`config.mk`:
```
export PLATFORM = asap7
export DESIGN_NAME = ifetch_stage
export DESIGN_NICKNAME = d
export VERILOG_FILES = /design/src/rtl/ifetch_stage_pkg.sv /design/src/rtl/ifetch_stage_ifid_reg.sv /design/src/rtl/ifetch_stage.sv
export SDC_FILE = /design/constraint.sdc
export NUM_CORES = 1
export LEC_CHECK = 0
export BUFFER_PORTS_ARGS = -buffer_cell BUFx4_ASAP7_75t_R
export CAP_MARGIN = 20
export CORE_MARGIN = 1
export CORE_UTILIZATION = 56
export CORNER = TC
export CTS_BUF_LIST = BUFx8_ASAP7_75t_R BUFx16f_ASAP7_75t_R
export DETAILED_ROUTE_END_ITERATION = 7
export PLACE_DENSITY = 0.87
export SYNTH_ARGS = -nofsm -noshare
export SYNTH_HDL_FRONTEND = slang
export SYNTH_HIERARCHICAL = 1
export SYNTH_MINIMUM_KEEP_SIZE = 0
export SYNTH_SLANG_ARGS = --single-unit
```
`constraint.sdc`:
```
# times in ps, capacitances in fF
create_clock -name clk -period 650 [get_ports clk]
set_clock_uncertainty 15 [all_clocks]
set_input_delay 130 -clock clk [delete_from_list [all_inputs] [get_ports clk]]
set_output_delay 130 -clock clk [all_outputs]
set_load 3 [all_outputs]
```
`src/rtl/ifetch_stage_pkg.sv`:
```
// ifetch_stage_pkg: shared widths, NOP encoding and IF state encodings for the fetch stage
package ifetch_stage_pkg;
  localparam int PC_SIZE = 32;
  localparam int INSTR_SIZE = 32;
  localparam logic [INSTR_SIZE-1:0] NOP_INSTR_DEF = 32'h0000_0013;
  typedef enum logic [1:0] {
    IF_ST_REQ  = 2'd0,
    IF_ST_WAIT = 2'd1,
    IF_ST_HOLD = 2'd2
  } if_state_e;
endpackage

```
`src/rtl/ifetch_stage_ifid_reg.sv`:
```
// ifetch_stage_ifid_reg: IF/ID pipeline register with load, flush-to-NOP and drain controls
module ifetch_stage_ifid_reg
  import ifetch_stage_pkg::*;
#(
  parameter logic [PC_SIZE-1:0]    RESET_PC  = '0,
  parameter logic [INSTR_SIZE-1:0] NOP_INSTR = NOP_INSTR_DEF
) (
  input  logic                  clk,
  input  logic                  rst_n,
  input  logic                  load_i,
  input  logic                  flush_i,
  input  logic                  drain_i,
  input  logic [INSTR_SIZE-1:0] instr_i,
  input  logic [PC_SIZE-1:0]    pc_i,
  output logic                  valid_o,
  output logic [INSTR_SIZE-1:0] instr_o,
  output logic [PC_SIZE-1:0]    pc_o
);
  logic                  valid_q, valid_d;
  logic [INSTR_SIZE-1:0] instr_q, instr_d;
  logic [PC_SIZE-1:0]    pc_q, pc_d;
  // flush wins over load; pc is left untouched by a flush
  always_comb begin
    valid_d = flush_i ? 1'b0 : load_i ? 1'b1 : drain_i ? 1'b0 : valid_q;
    instr_d = flush_i ? NOP_INSTR : load_i ? instr_i : instr_q;
    pc_d    = (!flush_i && load_i) ? pc_i : pc_q;
  end
  always_ff @(posedge clk) begin
    if (!rst_n) begin
      valid_q <= 1'b0;
      instr_q <= NOP_INSTR;
      pc_q    <= RESET_PC;
    end else begin
      valid_q <= valid_d;
      instr_q <= instr_d;
      pc_q    <= pc_d;
    end
  end
  assign valid_o = valid_q;
  assign instr_o = instr_q;
  assign pc_o    = pc_q;
endmodule

```
`src/rtl/ifetch_stage.sv`:
```
// ifetch_stage: PC register, single-outstanding imem fetch FSM and IF/ID loading with
// redirect kill and ID backpressure.
module ifetch_stage
  import ifetch_stage_pkg::*;
#(
  parameter logic [PC_SIZE-1:0]    RESET_PC  = '0,
  parameter logic [INSTR_SIZE-1:0] NOP_INSTR = NOP_INSTR_DEF
) (
  input  logic                  clk,
  input  logic                  rst_n,
  output logic [PC_SIZE-1:0]    pc_o,
  output logic [INSTR_SIZE-1:0] instr_o,
  output logic                  instr_vld_o,
  input  logic [PC_SIZE-1:0]    pc_next_i,
  input  logic                  instr_nop_sel_i,
  output logic                  imem_req_o,
  output logic [PC_SIZE-1:0]    imem_addr_o,
  input  logic                  imem_gnt_i,
  input  logic                  imem_rvalid_i,
  input  logic [INSTR_SIZE-1:0] imem_rdata_i,
  input  logic                  id_ready_i,
  output logic                  id_valid_o,
  output logic [INSTR_SIZE-1:0] id_instr_o,
  output logic [PC_SIZE-1:0]    id_pc_o
);
  if_state_e             state_q, state_d;
  logic [PC_SIZE-1:0]    pc_q, pc_d;
  logic                  kill_q, kill_d;
  logic [INSTR_SIZE-1:0] hold_q, hold_d;
  logic                  resp, live, accept;
  assign resp        = state_q == IF_ST_WAIT && imem_rvalid_i && !kill_q;
  assign live        = resp || state_q == IF_ST_HOLD;
  assign accept      = live && id_ready_i && !instr_nop_sel_i;
  assign instr_o     = state_q == IF_ST_HOLD ? hold_q : resp ? imem_rdata_i : NOP_INSTR;
  assign instr_vld_o = live;
  assign pc_o        = pc_q;
  assign imem_req_o  = state_q == IF_ST_REQ;
  assign imem_addr_o = pc_q;
  assign pc_d        = (instr_nop_sel_i || accept) ? pc_next_i : pc_q;
  always_comb begin
    state_d = state_q;
    kill_d  = kill_q;
    hold_d  = hold_q;
    unique case (state_q)
      IF_ST_REQ: begin
        if (imem_gnt_i) begin
          state_d = IF_ST_WAIT;
          kill_d  = instr_nop_sel_i;
        end
      end
      IF_ST_WAIT: begin
        if (imem_rvalid_i) begin
          kill_d = 1'b0;
          if (resp && !instr_nop_sel_i && !id_ready_i) begin
            state_d = IF_ST_HOLD;
            hold_d  = imem_rdata_i;
          end else
            state_d = IF_ST_REQ;
        end else
          kill_d = kill_q || instr_nop_sel_i;
      end
      IF_ST_HOLD: state_d = (instr_nop_sel_i || id_ready_i) ? IF_ST_REQ : IF_ST_HOLD;
      default: begin
        state_d = IF_ST_REQ;
        kill_d  = 1'b0;
      end
    endcase
  end
  always_ff @(posedge clk) begin
    if (!rst_n) begin
      state_q <= IF_ST_REQ;
      pc_q    <= RESET_PC;
      kill_q  <= 1'b0;
      hold_q  <= NOP_INSTR;
    end else begin
      state_q <= state_d;
      pc_q    <= pc_d;
      kill_q  <= kill_d;
      hold_q  <= hold_d;
    end
  end
  ifetch_stage_ifid_reg #(
    .RESET_PC (RESET_PC),
    .NOP_INSTR(NOP_INSTR)
  ) u_ifid (
    .clk    (clk),
    .rst_n  (rst_n),
    .load_i (accept),
    .flush_i(instr_nop_sel_i),
    .drain_i(id_ready_i && !accept),
    .instr_i(instr_o),
    .pc_i   (pc_q),
    .valid_o(id_valid_o),
    .instr_o(id_instr_o),
    .pc_o   (id_pc_o)
  );
endmodule
```
==> results of run 1 <==
-- power groups by stage --
stage,Clock (mW),Sequential (mW),Combinational (mW)
5_1_grt,0.311,0.257,0.0949
4_1_cts,0.304,0.257,0.0913
3_3_place_gp,0,0.263,0.0897
6_report,0.303,0.257,0.0915
2_1_floorplan,0,0.262,0.0600
3_5_place_dp,0,0.263,0.0911
-- sequential cells by signal, indices dropped and copies added, names as in the netlist --
register        flops
hold_q             32
imem_addr_o        32
u_ifid/instr_o     32
u_ifid/pc_o        32
state_q             2
kill_q              1
u_ifid/valid_o      1
-- routing by layer --
layer	wire length (µm)	vias up	share of wire	global-route usage
M6	0	0	0	0
M7	0	-	0	0
M1	-	2651	-	-
M4	299	135	0.14	0.0595
M3	978	628	0.46	0.226
M5	107	0	0.050	0.0439
M2	736	3644	0.35	0.260
-- path summary, 6_finish.rpt --
kind / endpoint / slack (ps) / cells after the start
hold / removal: u_ifid/instr_o[1] / 55 / 2
setup / recovery: instr_o[31] / 102 / 6
setup reg to reg: u_ifid/instr_o[14] / 173 / 9
hold reg to reg: u_ifid/instr_o[1] / 55 / 2
-- cell type report --
class / instances / area (µm²) / share of cell area
multi-input cells: 322 / 35.1 / 0.309
flip-flops and latches: 132 / 38.5 / 0.339
inverters: 137 / 6.07 / 0.0535
well taps: 92 / 2.68 / 0.0237
clock inverters: 13 / 0.773 / 0.00681
repair buffers: 238 / 24.6 / 0.216
clock buffers: 19 / 5.80 / 0.0512
-- cells in the final DEF (no fill, tap or decap), types with 7 or more instances in the layout --
cell	netlist	routed
AND2x2	12	12
AO221x1	32	32
AO32x1	29	29
BUFx16f	0	17
BUFx4	0	232
DFFHQNx1	132	132
INVx1	134	137
INVx2	2	8
NAND2x1	61	61
NOR2x1	8	8
OA211x2	122	122
OAI21x1	7	7
OR3x1	33	33
-- through the flow --
step,total power [mW],util
finish,0.651,0.732
global route,0.663,0.732
CTS,0.652,0.729
detailed placement,0.354,0.687
global placement,0.352,0.687
floorplan,0.322,-
-- cell families (layout without fill, tap and decap cells) --
family	count (synthesis)	in the layout
AND/OR/NAND/NOR	122	122
buffers and inverters	230	407
AO/OA/AOI/OAI	200	200
flip-flops	132	132
-- tightest hold or removal path: cells and delay by family, from the launching register on --
kind	cells	cell delay (ps)
compound gates	1	9
flops	1	50
simple gates	1	23
==> flow_metrics.tcl, run 1 <==
set metrics [dict create \
    drv_slew 0 \
    drive_gt1_frac 0.479 \
    max_freq_mhz 1830 \
    p_per_area_nw_per_um2 5740 \
    firstDrtPassIters 4 \
    core_area_um2 155 \
    intPower_mw 0.492 \
    ys.flop_type "DFFHQNx1" \
    worstPathArrival_ps 403 \
    synthesis.nets 754 \
    end_kind "output port" \
    drc 0 \
    seq_power_share 0.395 \
    synth-compound-area-share 0.276 \
    worst_setup_path_start_kind "flip-flop" \
    synth_top_area_frac 0.438 \
    setup_slack_ps 102 \
    placed_area_um2 106 \
    setup-tns-final_ps 0 \
    dp_hpwl_um 1460 \
    place_inst 920 \
    fin_crit_sh 0.842 \
    grt_pass1_wl_um 3270 \
    switching_share 0.243 \
    r2r-start "state_q[0]" \
    synth_area_leaders "DFFHQNx1 (44%), OA211x2 (16%), INVx1 (6.7%), NAND2x1 (6.1%), BUFx2 (5.6%)" \
    pre_cts_ws_ps 162 \
    clk_path_buf_depth 2 \
    io-pin-count 233 \
    clock-sinks 132 \
    final_area_um2 113 \
    cts_made_buffers 17 \
    wirelength_um 2120 \
    grt_max_degree 102 \
    synthSimpleGateAreaFrac 0.123 \
    min_from "u_ifid/instr_o[1]" \
    synth_xor_area_frac 0 \
    grt_usage 0.120 \
    ys_types 25 \
    p_sw_mw 0.158 \
    hold-worst-slack_ps 55.1 \
    cp_top_family "buffers and inverters" \
    die_h_um 14.5 \
    worstMarginPinSlew_ps 230 \
    cp_common_cell "BUFx3" \
    cts_root_buffer "BUFx8" \
    h-tree-depth 4 \
    synth_cells 684 \
    synth_seq_area_share 0.438 \
    cts_setup_buffers 0 \
    cp_max_fo 36 \
    yosysWarnings 33 \
    cpPeakStageDelay_ps 64 \
    relSlewSlack 0.280 \
    clkPwrFrac 0.465 \
    status "finished, final reports clean" \
    antenna_cells 0 \
    finalCriticalPeriod_ps 548 \
    grt_setup_unrepaired "no" \
    initial_core_util 0.567 \
    synthAdderAreaFrac 0 \
    critical_path_class "flip-flop to output port" \
    hold_violations 0 \
    via_per_inst 7.41 \
    grt_overflow 0 \
    finalSetupViolations 0 \
    worstPathRequired_ps 505 \
    grt_pass1_vias 6535 \
    drt_iter0_drc 283 \
    syn_to_final_growth_pct 29.1 \
    cts_hold_buf 0 \
    synth.most_common_cell "INVx1" \
    insertion_delay_ps 77 \
    crit_chain "BUFx3 -> INVx1 -> AND4x1 -> BUFx3 -> AO32x1 -> BUFx4" \
    synthesis.area_um2 87.9 \
    design.final.nets 918 \
    p_leak_nw 123 \
    async_flop_share 0 \
    yosys-top-cells-count "INVx1 (134), DFFHQNx1 (132), OA211x2 (122), BUFx2 (67), NAND2x1 (61)" \
    vias 7058 \
    maxCapViolCount 0 \
    cts.reportedPaths.clkPinSlew_ps 12 \
    ir_worst_vdd_v 0.00234 \
    synth_comb_area_leader "compound AO/OA/AOI/OAI gates" \
    routedWlPerCell_um 2.23 \
    critPathBufInv 4 \
    ant_nets 0 \
    cts_resized 0 \
    yosys.area.top_type "DFFHQNx1" \
    cp-startpoint "state_q[0]" \
    dieArea_um2 211 \
    hold_path.class "flip-flop to flip-flop" \
    rows 46 \
    power_frac_comb 0.141 \
    cts_tree "done" \
    ys_ff_latch 132 \
    io_buffers 232 \
    die_width_um 14.5 \
    place_congestion 0.549 \
    nFillCells 716 \
    final_cell_count_no_fill 953 \
    critPathSlowestCell "AND4x1" \
    syn_area_per_cell_um2 0.128 \
]
(Power assumes the default switching activity.)
==> run 2: changes to the inputs <==
--- a/config.mk
+++ b/config.mk
@@ -8,11 +8,11 @@
 export BUFFER_PORTS_ARGS = -buffer_cell BUFx4_ASAP7_75t_R
 export CAP_MARGIN = 20
 export CORE_MARGIN = 1
-export CORE_UTILIZATION = 56
+export CORE_UTILIZATION = 47
 export CORNER = TC
 export CTS_BUF_LIST = BUFx8_ASAP7_75t_R BUFx16f_ASAP7_75t_R
 export DETAILED_ROUTE_END_ITERATION = 7
-export PLACE_DENSITY = 0.87
+export PLACE_DENSITY = 0.79
 export SYNTH_ARGS = -nofsm -noshare
 export SYNTH_HDL_FRONTEND = slang
 export SYNTH_HIERARCHICAL = 1
==> constraint.sdc (replaced) <==
# times in ps, capacitances in fF
create_clock -name clk -period 495 [get_ports clk]
set_clock_uncertainty 15 [all_clocks]
set_input_delay 99 -clock clk [delete_from_list [all_inputs] [get_ports clk]]
set_output_delay 99 -clock clk [all_outputs]
set_load 3 [all_outputs]
==> run 2 against run 1 <==
Count of clock-buffer cells in the layout grew 4. Worst setup slack worse by 78 ps. Clock power is 50% higher. Largest cell class unchanged.
==> flow_metrics.tcl, run 2 (same netlist as run 1, synthesis figures left out) <==
set metrics [dict create \
    status "finished, final reports clean" \
    cts.reportedPaths.clkPinSlew_ps 12 \
    die_width_um 15.7 \
    drive_gt1_frac 0.482 \
    fin_crit_sh 0.951 \
    finalCriticalPeriod_ps 471 \
    min_path_cells 3 \
    final_area_um2 115 \
    m2Wirelength_um 757 \
    place_congestion 0.562 \
    dr_wl_m4_um 314 \
    initial_core_util 0.478 \
    ant_nets 0 \
    end_kind "output port" \
    syn_to_final_growth_pct 30.8 \
    via_per_inst 7.20 \
    cts_root_buffer "BUFx8" \
    clk_path_buf_depth 2 \
    vias 6960 \
    nFillCells 929 \
    critical_path_class "flip-flop to output port" \
    cts_tree "done" \
    dp_hpwl_um 1440 \
    core_area_um2 184 \
    pre_cts_ws_ps 94.2 \
    insertion_delay_ps 76 \
    die_h_um 15.7 \
    multi_input_area_um2 35.1 \
    cts_hold_buf 0 \
    grt_max_degree 102 \
    rows 50 \
    placed_area_um2 107 \
    relSlewSlack 0.437 \
    p_per_area_nw_per_um2 7930 \
    setup-tns-final_ps 0 \
    drt_iter0_drc 250 \
    grt_setup_unrepaired "no" \
    hold_path.class "primary input to flip-flop" \
    route.m3.wl_um 880 \
    max_freq_mhz 2130 \
    grt_pass1_vias 6282 \
    routedWlPerCell_um 2.15 \
    cts_made_buffers 17 \
    drc 0 \
    io-pin-count 233 \
    setup_slack_ps 24.4 \
    h-tree-depth 4 \
    cts_setup_buffers 0 \
    cts_resized 0 \
    mostFrequentLayoutCells "BUFx4 (232), INVx1 (137), DFFHQNx1 (132)" \
    grt_usage 0.100 \
    hold_violations 0 \
    worst_setup_path_start_kind "flip-flop" \
    drv_slew 0 \
    wirelength_um 2070 \
    design.final.nets 923 \
    worstPathRequired_ps 381 \
    dieArea_um2 246 \
    maxCapViolCount 0 \
    grt_pass1_wl_um 3200 \
    cp_max_fo 33 \
    worstMarginPinSlew_ps 180 \
    final_common_cell "BUFx4" \
    firstDrtPassIters 4 \
    ff2ff_path_depth 8 \
    antenna_cells 0 \
    clock-sinks 132 \
    seqCellArea_um2 38.5 \
    p_leak_nw 125 \
    ir_worst_vdd_v 0.00260 \
    io_buffers 232 \
    finalSetupViolations 0 \
    grt_overflow 0 \
    worstPathArrival_ps 357 \
    utilization 0.626 \
]
-- run 2: cell types whose count changed in the layout (fill, tap and decap cells not counted) --
cell and delta:
BUFx16f +3, BUFx24 -1, BUFx3 +3, BUFx6f +3
BUFx8 +1, INVx2 -5, INVx3 -3, INVx5 +2
INVx6 +2
-- run 2: worst paths after layout --
check / startpoint / endpoint / slack, ps
setup / recovery: state_q[0] / instr_o[31] / 24
hold / removal: imem_rdata_i[0] / hold_q[0] / 40
setup reg to reg: state_q[0] / u_ifid/pc_o[1] / 120
hold reg to reg: u_ifid/instr_o[4] / u_ifid/instr_o[4] / 55
-- run 2: area by class of cell --
class / instances / share of cell area
Inverter: 137 / 0.0527
Clock buffer: 23 / 0.0604
Sequential cell: 132 / 0.335
Tap cell: 100 / 0.0254
Multi-Input combinational cell: 322 / 0.305
Clock inverter: 9 / 0.00609
Timing Repair Buffer: 243 / 0.216
-- run 2: power breakdown --
part | total [mW] | leakage (nW) | switching, mW | internal [mW]
registers | 0.337 | 29.2 | 0.00426 | 0.333
clock network | 0.455 | 11.7 | 0.152 | 0.303
logic | 0.119 | 83.8 | 0.0598 | 0.0595
total | 0.912 | 125 | 0.216 | 0.695
-- run 2: per-layer routing --
| layer | global-route usage | vias up | share of wire |
|---|---|---|---|
| M1 | - | 2661 | - |
| M2 | 0.226 | 3648 | 0.36 |
| M3 | 0.174 | 526 | 0.42 |
| M4 | 0.0536 | 123 | 0.15 |
| M5 | 0.0415 | 2 | 0.058 |
| M6 | 0 | 0 | 0 |
| M7 | 0 | - | 0 |
-- run 2: metrics by stage --
stage,power [mW],hold WS [ps],cells
4_1_cts,0.916,37.9,966
3_5_place_dp,0.465,54.4,934
2_1_floorplan,0.423,51.9,684
3_3_place_gp,0.464,53.3,934
6_report,0.912,40.1,966
5_1_grt,0.931,37.2,966
-- run 2: worst max-delay path: stages, from the launching register on --
cell and delay, ps:
DFFHQNx1 76, INVx1 36, AND4x1 39, BUFx3 47, AO32x1 45, BUFx4 31
==> run 3: changes to the inputs <==
--- a/config.mk
+++ b/config.mk
@@ -5,14 +5,16 @@
 export SDC_FILE = /design/constraint.sdc
 export NUM_CORES = 1
 export LEC_CHECK = 0
+export ABC_AREA = 1
 export BUFFER_PORTS_ARGS = -buffer_cell BUFx4_ASAP7_75t_R
 export CAP_MARGIN = 20
 export CORE_MARGIN = 1
-export CORE_UTILIZATION = 47
+export CORE_UTILIZATION = 48
 export CORNER = TC
 export CTS_BUF_LIST = BUFx8_ASAP7_75t_R BUFx16f_ASAP7_75t_R
 export DETAILED_ROUTE_END_ITERATION = 7
-export PLACE_DENSITY = 0.79
+export PLACE_DENSITY = 0.78
+export SLEW_MARGIN = 15
 export SYNTH_ARGS = -nofsm -noshare
 export SYNTH_HDL_FRONTEND = slang
 export SYNTH_HIERARCHICAL = 1
==> run 3 against run 2 <==
Die area up 12%. Non-clock buffer count up 3. Worst setup slack worse by 9.0 ps. Via count up 3.3%. Routed wire length up 5.8%. First-iteration DRC count down 45%. Combinational power up 11%. Global-route usage down 0.23 points. Fmax down 1.9%. Critical endpoint is now instr_o[10]. Largest cell class is now multi-input combinational cells.
==> flow_metrics.tcl, run 3 <==
set metrics [dict create \
    ys.flop_type "DFFHQNx1" \
    utilization 0.618 \
    nFillCells 1086 \
    io_buffers 232 \
    insertion_delay_ps 82 \
    synth_area_leaders "DFFHQNx1 (38%), OAI21x1 (10%), AOI21x1 (7.6%), INVx1 (7.0%), NOR2x1 (6.1%)" \
    critPathSlowestCell "DFFHQNx1" \
    drc 0 \
    total_power_mw 0.906 \
    worst_setup_path_start_kind "flip-flop" \
    mostFrequentLayoutCells "BUFx4 (232), INVx1 (163), DFFHQNx1 (132)" \
    ant_nets 0 \
    drv_slew 0 \
    ys_types 24 \
    grt_pass1_wl_um 3460 \
    synth_top_area_frac 0.378 \
    maxCapViolCount 0 \
    dp_hpwl_um 1590 \
    clkPwrFrac 0.489 \
    p_sw_mw 0.235 \
    via_per_inst 6.53 \
    ir_worst_vdd_v 0.00283 \
    drive_gt1_frac 0.395 \
    firstDrtPassIters 3 \
    wirelength_um 2190 \
    grt_usage 0.0977 \
    final_common_cell "BUFx4" \
    cts_made_buffers 17 \
    yosys-top-cells-count "INVx1 (163), DFFHQNx1 (132), OAI21x1 (88), NOR2x1 (71), AOI21x1 (66)" \
    routedWlPerCell_um 1.99 \
    core_area_um2 208 \
    worstMarginPinSlew_ps 179 \
    max_freq_mhz 2090 \
    switching_share 0.259 \
    dieArea_um2 274 \
    antenna_cells 0 \
    min_path_cells 3 \
    relSlewSlack 0.440 \
    fin_crit_sh 0.969 \
    syn_to_final_growth_pct 26.3 \
    place_congestion 0.542 \
    cts_hold_buf 0 \
    cts.reportedPaths.clkPinSlew_ps 13 \
    vias 7193 \
    yosysWarnings 33 \
    critical_path_class "flip-flop to output port" \
    cts_setup_buffers 0 \
    cts_tree "done" \
    cts_root_buffer "BUFx8" \
    grt_max_degree 47 \
    end_kind "output port" \
    synthesis.nets 874 \
    async_flop_share 0 \
    cpPeakStageDelay_ps 79 \
    p_leak_nw 132 \
    grt_overflow 0 \
    worstPathRequired_ps 381 \
    design.final.nets 1052 \
    hold_violations 0 \
    cts_resized 0 \
    intPower_mw 0.671 \
    ys_ff_latch 132 \
    die_width_um 16.6 \
    h-tree-depth 4 \
    grt_pass1_vias 6706 \
    cp_max_fo 17 \
    die_h_um 16.6 \
    synthesis.area_um2 102 \
    p_per_area_nw_per_um2 7060 \
    syn_area_per_cell_um2 0.127 \
    worstPathArrival_ps 366 \
    synth_cells 804 \
    clock-sinks 132 \
    clk_path_buf_depth 2 \
    finalCriticalPeriod_ps 480 \
    ff2ff_path_depth 7 \
    hold_path.class "primary input to flip-flop" \
    power_frac_comb 0.145 \
    synth_seq_area_share 0.378 \
    hold-worst-slack_ps 30.1 \
    yosys.area.top_type "DFFHQNx1" \
    finalSetupViolations 0 \
    synth.most_common_cell "INVx1" \
    crit_chain "INVx4 -> NOR2x1 -> BUFx3 -> AO32x1 -> BUFx4" \
    grt_setup_unrepaired "no" \
    initial_core_util 0.489 \
    seq_power_share 0.366 \
    drt_iter0_drc 138 \
    status "finished, final reports clean" \
    io-pin-count 233 \
    rows 53 \
    setup-tns-final_ps 0 \
]
run 3: changes by cell type in the layout (fill, tap and decap cells not counted), moves of 40 or more:
cell	previous run	this run
OAI21x1	7	88
AOI21x1	0	66
NAND2x1	61	9
OA211x2	122	0
NOR2x1	8	71
OA21x2	4	44
run 3: per-layer routing:
layer / global-route usage / wire length, µm
M3: 0.178 / 989
M7: 0 / 0
M5: 0.0414 / 132
M6: 0 / 0
M4: 0.0416 / 216
M2: 0.220 / 856
run 3: final timing paths:
check	from	end	slack [ps]
min	imem_rdata_i[17]	hold_q[17]	30
max reg2reg	state_q[1]	imem_addr_o[12]	128
min reg2reg	hold_q[0]	hold_q[0]	38
max	state_q[1]	instr_o[10]	15
run 3: cell type report:
cell class	count	area [µm²]	area share
clock inverter	9	0.744	0.00579
clock buffer	23	6.65	0.0517
timing repair buffer	246	25.0	0.195
inverter	168	7.49	0.0583
sequential	132	38.5	0.300
multi-input combinational	417	47.0	0.366
tap	106	3.09	0.0241
run 3: kinds of logic after synthesis:
logic type	after synthesis	synth area share
flip-flops	132	0.378
AO/OA/AOI/OAI	233	0.259
buffers and inverters	255	0.160
AND/OR/NAND/NOR	184	0.203
run 3: metrics by stage:
| stage | std cells | cell area [µm²] | setup slack [ps] |
|---|---|---|---|
| detailed placement | 1069 | 121 | 84.1 |
| global route | 1101 | 128 | 6.39 |
| CTS | 1101 | 128 | 22.7 |
| floorplan | 804 | 102 | 159 |
| global placement | 1069 | 121 | 85.0 |
| finish | 1101 | 128 | 15.5 |
run 3: power groups by stage:
stage | registers (mW) | clock network, mW | logic (mW)
detailed placement | 0.340 | 0 | 0.132
finish | 0.332 | 0.443 | 0.132
CTS | 0.332 | 0.446 | 0.132
global route | 0.332 | 0.457 | 0.137
floorplan | 0.340 | 0 | 0.0940
global placement | 0.340 | 0 | 0.131
run 3: worst max-delay path: cells and delay by family (launching register included):
family / cells / cell delay (ps)
compound gates: 1 / 38
simple gates: 1 / 62
buf+inv: 3 / 99
flops: 1 / 79
